===== config.mk =====
export PLATFORM = asap7
export DESIGN_NAME = axi_ctrl_regfile
export DESIGN_NICKNAME = d
export VERILOG_FILES = /design/src/rtl/axi_ctrl_regfile.sv
export SDC_FILE = /design/constraint.sdc
export NUM_CORES = 1
export LEC_CHECK = 0
export BUFFER_PORTS_ARGS = -buffer_cell BUFx4_ASAP7_75t_R
export CAP_MARGIN = 20
export CELL_PAD_IN_SITES_DETAIL_PLACEMENT = 1
export CELL_PAD_IN_SITES_GLOBAL_PLACEMENT = 1
export CORE_UTILIZATION = 29
export CORNER = TC
export CTS_CLUSTER_DIAMETER = 15
export DETAILED_ROUTE_END_ITERATION = 7
export PLACE_DENSITY = 0.79
export RECOVER_POWER = 50
export SLEW_MARGIN = 20
export SYNTH_ARGS = -nofsm -noshare
export SYNTH_HDL_FRONTEND = slang
export SYNTH_SLANG_ARGS = --single-unit

===== constraint.sdc =====
# times in ps, capacitances in fF
create_clock -name clk -period 319 [get_ports clk]
set_input_delay 15.95 -clock clk [delete_from_list [all_inputs] [get_ports clk]]
set_output_delay 15.95 -clock clk [all_outputs]
set_load 2 [all_outputs]

===== src/rtl/axi_ctrl_regfile.sv =====
// AXI3 write-only control register window: program start address, run clear and
// interrupt acknowledge that waits for the acknowledged requests to drop.
module axi_ctrl_regfile #(
  parameter logic [31:0] BASE_ADDR   = 32'h4000_0000,
  parameter int          NUM_IRQ     = 4,
  parameter int          ACK_TIMEOUT = 0
) (
  input  logic               clk,
  input  logic               rst,
  output logic               mem_start_ready,
  output logic [31:0]        mem_start,
  input  logic [NUM_IRQ-1:0] interrupt_req,
  output logic [NUM_IRQ-1:0] interrupt_ack,
  input  logic [11:0]        awid,
  input  logic               awvalid,
  output logic               awready,
  input  logic [31:0]        awaddr,
  input  logic [7:0]         awlen,
  input  logic [2:0]         awsize,
  input  logic [11:0]        wid,
  input  logic               wvalid,
  output logic               wready,
  input  logic [31:0]        wdata,
  input  logic [3:0]         wstrb,
  input  logic               wlast,
  output logic [11:0]        bid,
  output logic [1:0]         bresp,
  output logic               bvalid,
  input  logic               bready
);

  localparam int             CNT_W       = (ACK_TIMEOUT > 0) ? $clog2(ACK_TIMEOUT + 1) : 1;
  localparam logic [CNT_W:0] TIMEOUT_LIM = (CNT_W + 1)'(ACK_TIMEOUT);
  localparam logic [1:0]     RESP_OKAY   = 2'b00;
  localparam logic [1:0]     RESP_SLVERR = 2'b10;

  typedef enum logic [1:0] {IDLE = 2'd0, WDATA = 2'd1, WAIT_REQ = 2'd2, RESP = 2'd3} state_t;
  typedef enum logic [1:0] {SEL_MEM = 2'd0, SEL_ACK = 2'd1, SEL_CLR = 2'd2, SEL_NONE = 2'd3} sel_t;

  function automatic sel_t decode(input logic [31:0] addr);
    if (addr == BASE_ADDR) begin
      return SEL_MEM;
    end else if (addr == BASE_ADDR + 32'd4) begin
      return SEL_ACK;
    end else if (addr == BASE_ADDR + 32'd8) begin
      return SEL_CLR;
    end else begin
      return SEL_NONE;
    end
  endfunction

  state_t             state, state_n;
  sel_t               sel, sel_n, aw_sel;
  logic               err, err_n;
  logic [11:0]        bid_n;
  logic [1:0]         bresp_n;
  logic [31:0]        mem_start_n;
  logic               mem_start_ready_n;
  logic [NUM_IRQ-1:0] ack_n, mask, mask_n;
  logic [CNT_W-1:0]   cnt, cnt_n;
  logic [CNT_W:0]     cnt_inc;
  logic               aw_hs, w_hs, b_hs, beat_bad, masked_busy, ack_pulse, timed_out;

  assign aw_hs       = awvalid && awready;
  assign w_hs        = wvalid && wready;
  assign b_hs        = bvalid && bready;
  assign aw_sel      = decode(awaddr);
  assign beat_bad    = (wstrb != 4'hF) || !wlast || (wid != bid);
  assign masked_busy = |(interrupt_req & mask);
  // The pulse cycle itself is not a release candidate; release is judged from the next cycle.
  assign ack_pulse   = |interrupt_ack;
  assign cnt_inc     = {1'b0, cnt} + {{CNT_W{1'b0}}, 1'b1};
  assign timed_out   = (TIMEOUT_LIM != '0) && (cnt_inc >= TIMEOUT_LIM);

  // Next-state and next-register computation for the single outstanding transaction.
  always_comb begin
    state_n           = state;
    sel_n             = sel;
    err_n             = err;
    bid_n             = bid;
    bresp_n           = bresp;
    mem_start_n       = mem_start;
    mem_start_ready_n = mem_start_ready;
    ack_n             = '0;
    mask_n            = mask;
    cnt_n             = cnt;
    case (state)
      IDLE: begin
        if (aw_hs) begin
          bid_n   = awid;
          sel_n   = aw_sel;
          err_n   = (awlen != 8'd0) || (awsize != 3'b010) || (aw_sel == SEL_NONE);
          state_n = WDATA;
        end else begin
          state_n = IDLE;
        end
      end
      WDATA: begin
        if (w_hs) begin
          state_n = RESP;
          bresp_n = RESP_OKAY;
          if (err || beat_bad) begin
            bresp_n = RESP_SLVERR;
          end else begin
            case (sel)
              SEL_MEM: begin
                mem_start_n       = wdata;
                mem_start_ready_n = 1'b1;
              end
              SEL_CLR: begin
                mem_start_ready_n = 1'b0;
              end
              SEL_ACK: begin
                mask_n = wdata[NUM_IRQ-1:0];
                ack_n  = wdata[NUM_IRQ-1:0];
                cnt_n  = '0;
                if (|wdata[NUM_IRQ-1:0]) begin
                  state_n = WAIT_REQ;
                end else begin
                  state_n = RESP;
                end
              end
              default: begin
                bresp_n = RESP_SLVERR;
              end
            endcase
          end
        end else begin
          state_n = WDATA;
        end
      end
      WAIT_REQ: begin
        if (ack_pulse) begin
          cnt_n = cnt_inc[CNT_W-1:0];
        end else if (!masked_busy) begin
          bresp_n = RESP_OKAY;
          state_n = RESP;
        end else if (timed_out) begin
          bresp_n = RESP_SLVERR;
          state_n = RESP;
        end else begin
          cnt_n = cnt_inc[CNT_W-1:0];
        end
      end
      RESP: begin
        if (b_hs) begin
          err_n   = 1'b0;
          state_n = IDLE;
        end else begin
          state_n = RESP;
        end
      end
      default: begin
        state_n = IDLE;
      end
    endcase
  end

  // State, register and handshake-output flops; ready/valid follow the next state.
  always_ff @(posedge clk) begin
    if (rst) begin
      state           <= IDLE;
      sel             <= SEL_NONE;
      err             <= 1'b0;
      bid             <= 12'h000;
      bresp           <= 2'b00;
      mem_start       <= 32'h0000_0000;
      mem_start_ready <= 1'b0;
      interrupt_ack   <= '0;
      mask            <= '0;
      cnt             <= '0;
      awready         <= 1'b1;
      wready          <= 1'b0;
      bvalid          <= 1'b0;
    end else begin
      state           <= state_n;
      sel             <= sel_n;
      err             <= err_n;
      bid             <= bid_n;
      bresp           <= bresp_n;
      mem_start       <= mem_start_n;
      mem_start_ready <= mem_start_ready_n;
      interrupt_ack   <= ack_n;
      mask            <= mask_n;
      cnt             <= cnt_n;
      awready         <= (state_n == IDLE);
      wready          <= (state_n == WDATA);
      bvalid          <= (state_n == RESP);
    end
  end

endmodule

==> results of run 1 <==
==> through the flow <==
step	cell area, µm²	instances
2_1_floorplan	46.7	370
3_3_place_gp	64.6	610
3_5_place_dp	64.6	610
4_1_cts	68.3	651
5_1_grt	68.3	651
6_report	68.3	651
==> cell families (layout without fill, tap and decap cells) <==
family	count (synthesis)	count (layout)
DFF	62	62
xor gates and xnor gates	7	7
buffers and inverters	123	312
AOI/OAI and AO/OA	74	74
and+or+nand+nor	103	103
other	1	1
==> how the worst min path moves through the flow <==
stage,startpoint,to,slack (ps)
floorplan,wdata[0],interrupt_ack[0],23
global placement,rst,mem_start[0],51
detailed placement,wdata[0],interrupt_ack[0],51
CTS,wdata[24],mem_start[24],4
global route,wdata[24],mem_start[24],3
finish,bready,err,6
==> per-layer routing <==
layer	vias up	track usage, %	wire length (µm)
M5	0	3.14	74
M7	-	0	0
M4	75	5.47	200
M1	1611	-	-
M6	0	0	0
M2	1970	14.2	459
M3	260	14.0	565
==> worst register-to-register path, stage by stage, from the launching register on <==
cell                  delay (ps)
DFFHQNx1_ASAP7_75t_R          68
XOR2x1_ASAP7_75t_R            28
AND5x1_ASAP7_75t_R            48
AND4x1_ASAP7_75t_R            46
BUFx4f_ASAP7_75t_R            45
AND4x1_ASAP7_75t_R            50
AOI211x1_ASAP7_75t_R          12
==> state kept, by name, summed over array words and instances, names as in the netlist, 2 cells and up <==
signal,count
bid,12
interrupt_ack,4
sel,2
mask,4
state,2
mem_start,32
==> cell usage after synthesis, types with 2 or more instances <==
| cell type | count |
|---|---|
| OR2x2_ASAP7_75t_R | 5 |
| BUFx2_ASAP7_75t_R | 16 |
| NAND2x1_ASAP7_75t_R | 22 |
| AOI21x1_ASAP7_75t_R | 3 |
| DFFHQNx1_ASAP7_75t_R | 62 |
| OA211x2_ASAP7_75t_R | 19 |
| AND3x1_ASAP7_75t_R | 3 |
| OR4x1_ASAP7_75t_R | 11 |
| OR3x1_ASAP7_75t_R | 2 |
| OR5x1_ASAP7_75t_R | 4 |
| NOR2x1_ASAP7_75t_R | 5 |
| AOI22x1_ASAP7_75t_R | 2 |
| AO21x1_ASAP7_75t_R | 11 |
| INVx1_ASAP7_75t_R | 99 |
| AO22x1_ASAP7_75t_R | 4 |
| XOR2x1_ASAP7_75t_R | 2 |
| BUFx6f_ASAP7_75t_R | 7 |
| OAI21x1_ASAP7_75t_R | 2 |
| AOI211x1_ASAP7_75t_R | 32 |
| AND4x1_ASAP7_75t_R | 39 |
| AND2x2_ASAP7_75t_R | 7 |
| XOR2x2_ASAP7_75t_R | 5 |
==> timing repair <==
item | CTS | global route
hold buffers | 25 | 0
endpoints found under the hold margin | 31 | 0
resized for setup | 0 | 2
setup endpoints to repair | 0 | 9
==> layout make-up <==
type / instances / share of cell area, %
Multi-Input combinational cell: 184 / 32.1
Timing Repair Buffer: 197 / 28.3
Sequential cell: 62 / 26.5
Inverter: 99 / 6.34
Tap cell: 92 / 3.93
Clock buffer: 15 / 2.63
Clock inverter: 1 / 0.107
Tie cell: 1 / 0.0640
==> power by group through the flow <==
stage                     combinational [mW]  sequential [mW]  clock, mW
after detailed placement               0.150            0.278          0
after CTS                              0.155            0.268      0.187
after global placement                 0.148            0.277          0
after global routing                   0.162            0.269      0.194
after floorplan                       0.0851            0.276          0
final                                  0.155            0.268      0.183
==> out/metrics.yaml, run 1 <==
run_status: "finished, final reports clean"
finalWeightedCongestion: 0.565
cp-startpoint: "bid[2]"
fin_ws_ps: 12.6
die-height_um: 14.7
crit-reg2reg-launch: "bid[2]"
hold_path_depth: 5
critical-path-top-delay-family: "simple AND/OR/NAND/NOR gates"
max_fclk_mhz: 3260
initial_drt_pass_iterations: 4
synth_seq_area_share_pct: 38.7
synthDistinctLibCells: 30
cts_num_sinks: 62
synth_xor_area_share_pct: 2.47
power.share.switching_pct: 26.8
overflow_left_after_global_routing: 0
cts_made_buffers: 9
setup_repair_after_global_routing_missed_its_margin: "no"
power.leakage_nw: 64.6
period_minus_slack_ps: 306
fillers: 1012
remaining_drc_errors: 0
ys_seq_elements: 62
clock-root-buffer: "BUFx4_ASAP7_75t_R"
timing.final.crit_share_pct: 96.0
floorplan.initialDensity_pct: 29.7
final.setup.tns_ps: 0
htree_levels: 3
layout_common_cells: "174 x BUFx4_ASAP7_75t_R, 99 x INVx1_ASAP7_75t_R, 62 x DFFHQNx1_ASAP7_75t_R"
drt-initial-drc-count: 46
final_common_cell: "BUFx4_ASAP7_75t_R"
largest_fanout_on_the_critical_path: 34
netlist_area_um2: 46.7
post_drt_via_cell_ratio: 6.02
crit_path_start_kind: "register"
register_share_of_total_power_pct: 44.2
syn-num-nets: 483
place_worst_setup_slack_ps: 17.1
drive_above_1_share_pct: 45.1
buffer_ports.inserted: 165
cpPeakStageDelay_ps: 68
setup.worst_path.end_class: "register"
postRouteAntennaNets: 0
switching_component_of_the_power_mw: 0.162
critical_path.endpoint: "mem_start[2]"
cts.clk_slew.worst_paths_ps: 22
clock_latency_ps: 62
layout_overhead_on_the_synthesized_area_pct: 46.4
critical_path.slowest_cell: "DFFHQNx1_ASAP7_75t_R"
synth_comb_area_leader: "simple AND/OR/NAND/NOR gates"
cts_max_path_buffers: 2
max_slew.worst_pin.slew_ps: 131
critical_path.reg2reg.endpoint: "mem_start[2]"
netlist.top_cell.by_area: "DFFHQNx1_ASAP7_75t_R"
grt_start_max_net_pins: 35
synth-adder-area-share_pct: 0
synthesis.area_per_instance_um2: 0.126
cp.arrival_ps: 360
placementRows: 46
netlist_instances: 370
whs_ps: 6.31
critical-path-top-cell-by-count: "AND4x1_ASAP7_75t_R"
cp.required_ps: 373
combinationalPowerShare_pct: 25.6
p_per_area_mw_per_mm2: 8880
timing.critical_path.depth: 6
vias: 3916
complex_gate_fraction_of_the_synthesized_area_pct: 22.2
post-cts-setup-buffers: 0
avgRoutedWirePerCell_um: 1.99
clockPowerShare_pct: 30.2
timing.final.setup_violations: 0
grt_pass1_vias: 4178
worstHoldPathType: "input port to register"
cellInternalPower_mw: 0.444
finish.utilization_pct: 43.5
yosys_most_used_dff: "DFFHQNx1_ASAP7_75t_R"
worst_vdd_ir_mv: 2.23
track_usage_pct: 7.47
path_class: "register to register"
max_slew_margin_pct: 59.2
dp_hpwl_um: 1030
buffering_stage_count_on_the_worst_path_with_inverters_included: 1
grt_pass1_wl_um: 2030
regArea_um2: 18.1
async_set_reset_flop_share_out_of_synthesis_pct: 0
detail_route.wirelength_um: 1300
antenna_diode_count: 0
synth.top_cells.by_area: "DFFHQNx1_ASAP7_75t_R 39%, AOI211x1_ASAP7_75t_R 12%, INVx1_ASAP7_75t_R 9.3%"
synth.top_cell.area_share_pct: 38.7
ports: 167
ys.warnings.count: 1
die_area_um2: 216
maxSlewViolCount: 0
final_hold_viol_count: 0
yosys.area_share.simple_pct: 22.4
timing.reg2reg.worst_path_depth: 6
ff2ff_setup_slack_ps: 13
worstPathCellList: "XOR2x1, AND5x1, AND4x1, BUFx4f, AND4x1, AOI211x1"
final_total_pwr_mw: 0.606
max-cap-violations: 0
finalNetCount: 667
multi_input_comb_area_um2: 21.9
die_w_um: 14.7
timing.clock.skew_ps: 4.43
tritoncts: "done"
core_area_um2: 157
Power figures use the tool's default switching activity.
==> run 2: changes to the inputs <==
--- a/config.mk
+++ b/config.mk
@@ -9,10 +9,13 @@
 export CAP_MARGIN = 20
 export CELL_PAD_IN_SITES_DETAIL_PLACEMENT = 1
 export CELL_PAD_IN_SITES_GLOBAL_PLACEMENT = 1
+export CORE_MARGIN = 2
 export CORE_UTILIZATION = 29
 export CORNER = TC
+export CTS_BUF_LIST = BUFx2_ASAP7_75t_R BUFx4_ASAP7_75t_R BUFx8_ASAP7_75t_R
 export CTS_CLUSTER_DIAMETER = 15
 export DETAILED_ROUTE_END_ITERATION = 7
+export MAX_ROUTING_LAYER = M5
 export PLACE_DENSITY = 0.79
 export RECOVER_POWER = 50
 export SLEW_MARGIN = 20
==> run 2 against run 1 <==
  * Global-route usage grew 1.0 points
  * Final area decreased by 0.66%
  * Register-to-register slack got worse by 4 ps
  * Critical path depth unchanged
  * Cell count decreased by 0.31%
  * Utilization shrank 0.10 points
  * Total power down 4.1%
  * Combinational power hardly changed
  * Non-clock buffer count is 2 lower
  * Clock-buffer cell count decreased by 5
  * Die area increased by 29%
  * Sequential power about the same
  * Critical path type unchanged
  * Highest routed layer unchanged
==> out/metrics.yaml, run 2 (synthesized netlist as in run 1, its figures left out) <==
power.share.switching_pct: 29.2  # +2.4 points
max_fclk_mhz: 3220  # -1.3%
flip_flop_count_of_the_largest_register_all_copies_and_words_added: 32  # unchanged
dp_hpwl_um: 1200  # +16%
crit-reg2reg-launch: "bid[3]"
floorplan.initialDensity_pct: 29.9  # +0.13 points
largest_fanout_on_the_critical_path: 34  # unchanged
max_slew_margin_pct: 48.6  # -11 points
top_register: "mem_start"
die_area_um2: 278  # +29%
htree_levels: 3  # unchanged
post_drt_via_cell_ratio: 6.07  # +0.90%
combinationalPowerShare_pct: 26.8  # +1.2 points
antenna_diode_count: 0  # unchanged
timing.clock.skew_ps: 4.63  # +0.201 ps
switching_component_of_the_power_mw: 0.170  # +4.7%
detail_route.wirelength_um: 1500  # +15%
layout_overhead_on_the_synthesized_area_pct: 45.4
max-cap-violations: 0  # unchanged
cp.arrival_ps: 366  # +6 ps
power.leakage_nw: 64.0  # -0.95%
cts_made_buffers: 9  # unchanged
timing.final.setup_violations: 0  # unchanged
clock_latency_ps: 63  # about the same
path_class: "register to register"
ff2ff_setup_slack_ps: 8  # -4 ps
drt-initial-drc-count: 67  # +46%
remaining_drc_errors: 0  # unchanged
grt_pass1_wl_um: 2270  # +12%
drive_above_1_share_pct: 44.9  # -0.20 points
avgRoutedWirePerCell_um: 2.31  # +16%
core_area_um2: 156  # -0.43%
fillers: 1000  # -1.2%
largest_registers: "mem_start: 32 flops, bid: 12 flops"
cp.required_ps: 375  # +2 ps
worst_vdd_ir_mv: 2.16  # -3.5%
final_common_cell: "BUFx4_ASAP7_75t_R"
die_w_um: 16.7  # +14%
cts_max_path_buffers: 2  # unchanged
register_share_of_total_power_pct: 46.1  # +1.9 points
number_of_resized_instances_in_the_post_cts_repair_step: 0  # unchanged
run_status: "finished, final reports clean"
grt_start_max_net_pins: 38  # +8.6%
vias: 3939  # +0.59%
final_hold_viol_count: 0  # unchanged
initial_drt_pass_iterations: 4  # unchanged
maxSlewViolCount: 0  # unchanged
clockPowerShare_pct: 27.1  # -3.1 points
ports: 167  # unchanged
die-height_um: 16.7  # +14%
grt_pass1_vias: 4202  # +0.57%
critical_path.endpoint: "mem_start[24]"
setup_repair_after_global_routing_missed_its_margin: "no"
max_slew.worst_pin.slew_ps: 165  # +34.0 ps
tritoncts: "done"
postRouteAntennaNets: 0  # unchanged
cp-startpoint: "bid[3]"
final_total_pwr_mw: 0.582  # -4.1%
overflow_left_after_global_routing: 0  # unchanged
worstHoldPathType: "input port to register"
crit_path_start_kind: "register"
final.setup.tns_ps: 0  # unchanged
finalWeightedCongestion: 0.626  # +11%
p_per_area_mw_per_mm2: 8570  # -3.4%
post-cts-setup-buffers: 0  # unchanged
timing.final.crit_share_pct: 97.3  # +1.3 points
whs_ps: 3.71  # -2.59 ps
timing.reg2reg.worst_path_depth: 6  # unchanged
cellInternalPower_mw: 0.412  # -7.3%
finalNetCount: 665  # -0.30%
critical_path.reg2reg.endpoint: "mem_start[24]"
cts.clk_slew.worst_paths_ps: 22  # about the same
buffer_ports.inserted: 165  # unchanged
cts_num_sinks: 62  # unchanged
finish.utilization_pct: 43.4  # -0.10 points
layout_common_cells: "174 x BUFx4_ASAP7_75t_R, 99 x INVx1_ASAP7_75t_R, 62 x DFFHQNx1_ASAP7_75t_R"
placementRows: 46  # unchanged
clock-root-buffer: "BUFx4_ASAP7_75t_R"
period_minus_slack_ps: 311  # +4.13 ps
track_usage_pct: 8.47  # +1.0 points
setup.worst_path.end_class: "register"
==> run 2: layout make-up <==
| type | instances | area, µm² | area share (%) |
|---|---|---|---|
| Sequential cell | 62 | 18.1 | 26.6 |
| Clock buffer | 10 | 1.09 | 1.61 |
| Tie cell | 1 | 0.0437 | 0.0645 |
| Multi-Input combinational cell | 184 | 21.9 | 32.3 |
| Timing Repair Buffer | 195 | 19.2 | 28.4 |
| Tap cell | 92 | 2.68 | 3.95 |
| Clock inverter | 6 | 0.437 | 0.645 |
| Inverter | 99 | 4.33 | 6.38 |
==> run 2: stage by stage <==
stage,setup slack [ps],instance area [µm²],std cells
2_1_floorplan,48.1,46.7,370
3_3_place_gp,21.3,64.6,610
3_5_place_dp,17.6,64.6,610
4_1_cts,11.9,67.6,646
5_1_grt,2.50,67.9,649
6_report,8.49,67.9,649
==> run 2: critical path, cell delays in order (launching register included) <==
cell and delay [ps]:
DFFHQNx1_ASAP7_75t_R 66, XOR2x2_ASAP7_75t_R 40, AND4x1_ASAP7_75t_R 35, AND4x1_ASAP7_75t_R 45
BUFx3_ASAP7_75t_R 55, AND4x1_ASAP7_75t_R 41, AOI211x1_ASAP7_75t_R 13
==> run 2: power groups by stage <==
stage | registers, mW | logic, mW | clock network (mW)
CTS | 0.268 | 0.156 | 0.161
detailed placement | 0.278 | 0.151 | 0
finish | 0.268 | 0.156 | 0.158
global route | 0.269 | 0.164 | 0.169
global placement | 0.278 | 0.150 | 0
floorplan | 0.276 | 0.0851 | 0
==> run 2: worst min-delay path by stage <==
stage | end | slack [ps] | depth (start not counted) | start
detailed placement | interrupt_ack[0] | 52 | 2 | wdata[0]
global route | mem_start[23] | 2 | 4 | wdata[23]
CTS | interrupt_ack[0] | 0.2 | 3 | wdata[0]
finish | err | 4 | 5 | bready
floorplan | interrupt_ack[0] | 23 | 1 | wdata[0]
global placement | interrupt_ack[0] | 52 | 2 | wdata[0]
==> run 2: repair_timing <==
item | CTS | global route
endpoints found under the setup margin | 0 | 0
hold buffers | 20 | 3
hold endpoints to repair | 22 | 3
==> run 2: metal layers <==
layer,GRT usage [%],wire [µm]
M2,11.6,516
M5,3.06,103
M4,6.22,272
M3,11.5,607
M7,-,0
M6,-,0
==> run 3: changes to the inputs <==
--- a/config.mk
+++ b/config.mk
@@ -9,6 +9,7 @@
 export CAP_MARGIN = 20
 export CELL_PAD_IN_SITES_DETAIL_PLACEMENT = 1
 export CELL_PAD_IN_SITES_GLOBAL_PLACEMENT = 1
+export CORE_ASPECT_RATIO = 0.7
 export CORE_MARGIN = 2
 export CORE_UTILIZATION = 29
 export CORNER = TC
==> run 3 against run 2 <==
  * Total power decreased by 0.26%
  * Clock power about the same
  * Global-route usage about the same
  * Largest cell class unchanged
  * Largest power group unchanged
  * Highest routed layer unchanged
==> out/metrics.yaml, run 3 (synthesized netlist as in run 1, its figures left out) <==
buffer_ports.inserted: 165  # unchanged
setup.worst_path.end_class: "register"
final_common_cell: "BUFx4_ASAP7_75t_R"
run_status: "finished, final reports clean"
p_per_area_mw_per_mm2: 8560  # about the same
die-height_um: 14.6  # -12%
remaining_drc_errors: 0  # unchanged
power.leakage_nw: 64.6  # +0.89%
htree_levels: 3  # unchanged
largest_registers: "mem_start: 32 flops, bid: 12 flops"
crit-reg2reg-launch: "bid[7]"
grt_pass1_wl_um: 2260  # -0.44%
finalWeightedCongestion: 0.614  # -1.9%
final.setup.tns_ps: 0  # unchanged
period_minus_slack_ps: 305  # -5.88 ps
clock_latency_ps: 62  # about the same
drive_above_1_share_pct: 45.3  # +0.39 points
fin_cells: 637  # -1.8%
clock-root-buffer: "BUFx4_ASAP7_75t_R"
cts_max_path_buffers: 2  # unchanged
place_worst_setup_slack_ps: 12.3  # -5.27 ps
placementRows: 38  # -17%
ports: 167  # unchanged
post_drt_via_cell_ratio: 6.32  # +4.1%
finalNetCount: 669  # +0.60%
top_register: "mem_start"
final_hold_viol_count: 0  # unchanged
grt_pass1_vias: 4212  # +0.24%
maxSlewViolCount: 0  # unchanged
path_class: "register to register"
tritoncts: "done"
flip_flop_count_of_the_largest_register_all_copies_and_words_added: 32  # unchanged
die_w_um: 19.2  # +15%
cp-startpoint: "bid[7]"
timing.final.crit_share_pct: 95.5  # -1.8 points
overflow_left_after_global_routing: 0  # unchanged
detail_route.wirelength_um: 1500  # unchanged
worstHoldPathType: "input port to register"
crit_path_start_kind: "register"
cts.clk_slew.worst_paths_ps: 20  # -2 ps
die_area_um2: 280  # +0.58%
timing.reg2reg.worst_path_depth: 6  # unchanged
cp.required_ps: 374  # about the same
placed_cells: 597  # -2.1%
antenna_diode_count: 0  # unchanged
timing.final.setup_violations: 0  # unchanged
critical_path.endpoint: "mem_start[31]"
whs_ps: 5.24  # +1.52 ps
layout_overhead_on_the_synthesized_area_pct: 45.1
max_slew_margin_pct: 69.7  # +21 points
post-cts-setup-buffers: 0  # unchanged
dp_hpwl_um: 1230  # +2.7%
floorplan.initialDensity_pct: 30.2  # +0.33 points
drt-initial-drc-count: 78  # +16%
max-cap-violations: 0  # unchanged
max_fclk_mhz: 3280  # +1.9%
grt_start_max_net_pins: 35  # -7.9%
ff2ff_setup_slack_ps: 14  # +6 ps
max_slew.worst_pin.slew_ps: 96.9  # -67.7 ps
vias: 4026  # +2.2%
track_usage_pct: 8.46  # -0.014 points
worst_vdd_ir_mv: 2.09  # -3.0%
cts_made_buffers: 9  # unchanged
critical_path.reg2reg.endpoint: "mem_start[31]"
initial_drt_pass_iterations: 4  # unchanged
core_area_um2: 155  # -1.1%
avgRoutedWirePerCell_um: 2.35  # +1.9%
largest_fanout_on_the_critical_path: 34  # unchanged
setup_repair_after_global_routing_missed_its_margin: "no"
cts_num_sinks: 62  # unchanged
timing.clock.skew_ps: 3.40  # -1.23 ps
postRouteAntennaNets: 0  # unchanged
cp.arrival_ps: 360  # -7 ps
fin_ws_ps: 14.4  # +5.88 ps
layout_common_cells: "174 x BUFx4_ASAP7_75t_R, 99 x INVx1_ASAP7_75t_R, 62 x DFFHQNx1_ASAP7_75t_R"
==> run 3: changes by cell type in the layout (fill, tap and decap cells not counted) <==
| cell | delta |
|---|---|
| BUFx2_ASAP7_75t_R | +3 |
| BUFx3_ASAP7_75t_R | +2 |
| BUFx4f_ASAP7_75t_R | +1 |
| INVx4_ASAP7_75t_R | -1 |
| INVx3_ASAP7_75t_R | -2 |
| INVx2_ASAP7_75t_R | +1 |
==> run 3: metrics by stage <==
stage | instance area [µm²] | util (%) | power [mW]
final | 67.7 | 43.8 | 0.580
after global routing | 67.7 | 43.8 | 0.601
after CTS | 67.6 | 43.7 | 0.586
after detailed placement | 64.4 | 41.7 | 0.430
after global placement | 64.4 | 41.7 | 0.428
after floorplan | 46.7 | - | 0.361
==> run 3: critical path, stage by stage (launching register included) <==
cell and delay [ps]:
DFFHQNx1_ASAP7_75t_R 63, XOR2x2_ASAP7_75t_R 39, AND4x1_ASAP7_75t_R 39, AND4x1_ASAP7_75t_R 48, BUFx4f_ASAP7_75t_R 46, AND4x1_ASAP7_75t_R 40
AOI211x1_ASAP7_75t_R 13
==> run 3: power breakdown <==
| group | internal [mW] | switching [mW] | total (mW) | leakage [nW] |
|---|---|---|---|---|
| sequential | 0.253 | 0.0140 | 0.267 | 13.7 |
| clock | 0.0708 | 0.0837 | 0.155 | 1.71 |
| combinational | 0.0925 | 0.0664 | 0.159 | 49.2 |
| total | 0.416 | 0.164 | 0.580 | 64.6 |
==> run 3: area by class of cell <==
type,instances,area [µm²]
fillers,1022,86.9
multi-input cells,184,21.9
repair buffers,199,19.6
flip-flops and latches,62,18.1
inverters,99,4.33
well taps,76,2.22
clock buffers,12,1.24
clock inverters,4,0.262
tie cells,1,0.0437
==> run 3: worst min-delay path by stage <==
stage | from | endpoint | slack (ps) | cells after the start
after global routing | wdata[14] | mem_start[14] | 2 | 4
after detailed placement | wdata[2] | interrupt_ack[2] | 52 | 2
after global placement | wdata[2] | interrupt_ack[2] | 52 | 2
after CTS | wdata[1] | interrupt_ack[1] | 0.1 | 3
after floorplan | wdata[0] | interrupt_ack[0] | 23 | 1
final | bready | err | 5 | 5
==> run 3: repair_timing <==
| item | CTS | global route |
|---|---|---|
| endpoints found under the setup margin | 0 | 22 |
| hold buffers | 23 | 1 |
| endpoints found under the hold margin | 35 | 1 |
| gates resized for setup | 0 | 2 |
==> run 3: routing by layer <==
metal / track usage [%] / wire length, µm / share of wire (%)
M6: - / 0 / 0
M4: 5.33 / 214 / 14
M5: 3.28 / 136 / 9.1
M2: 12.3 / 532 / 36
M3: 11.4 / 614 / 41
M7: - / 0 / 0
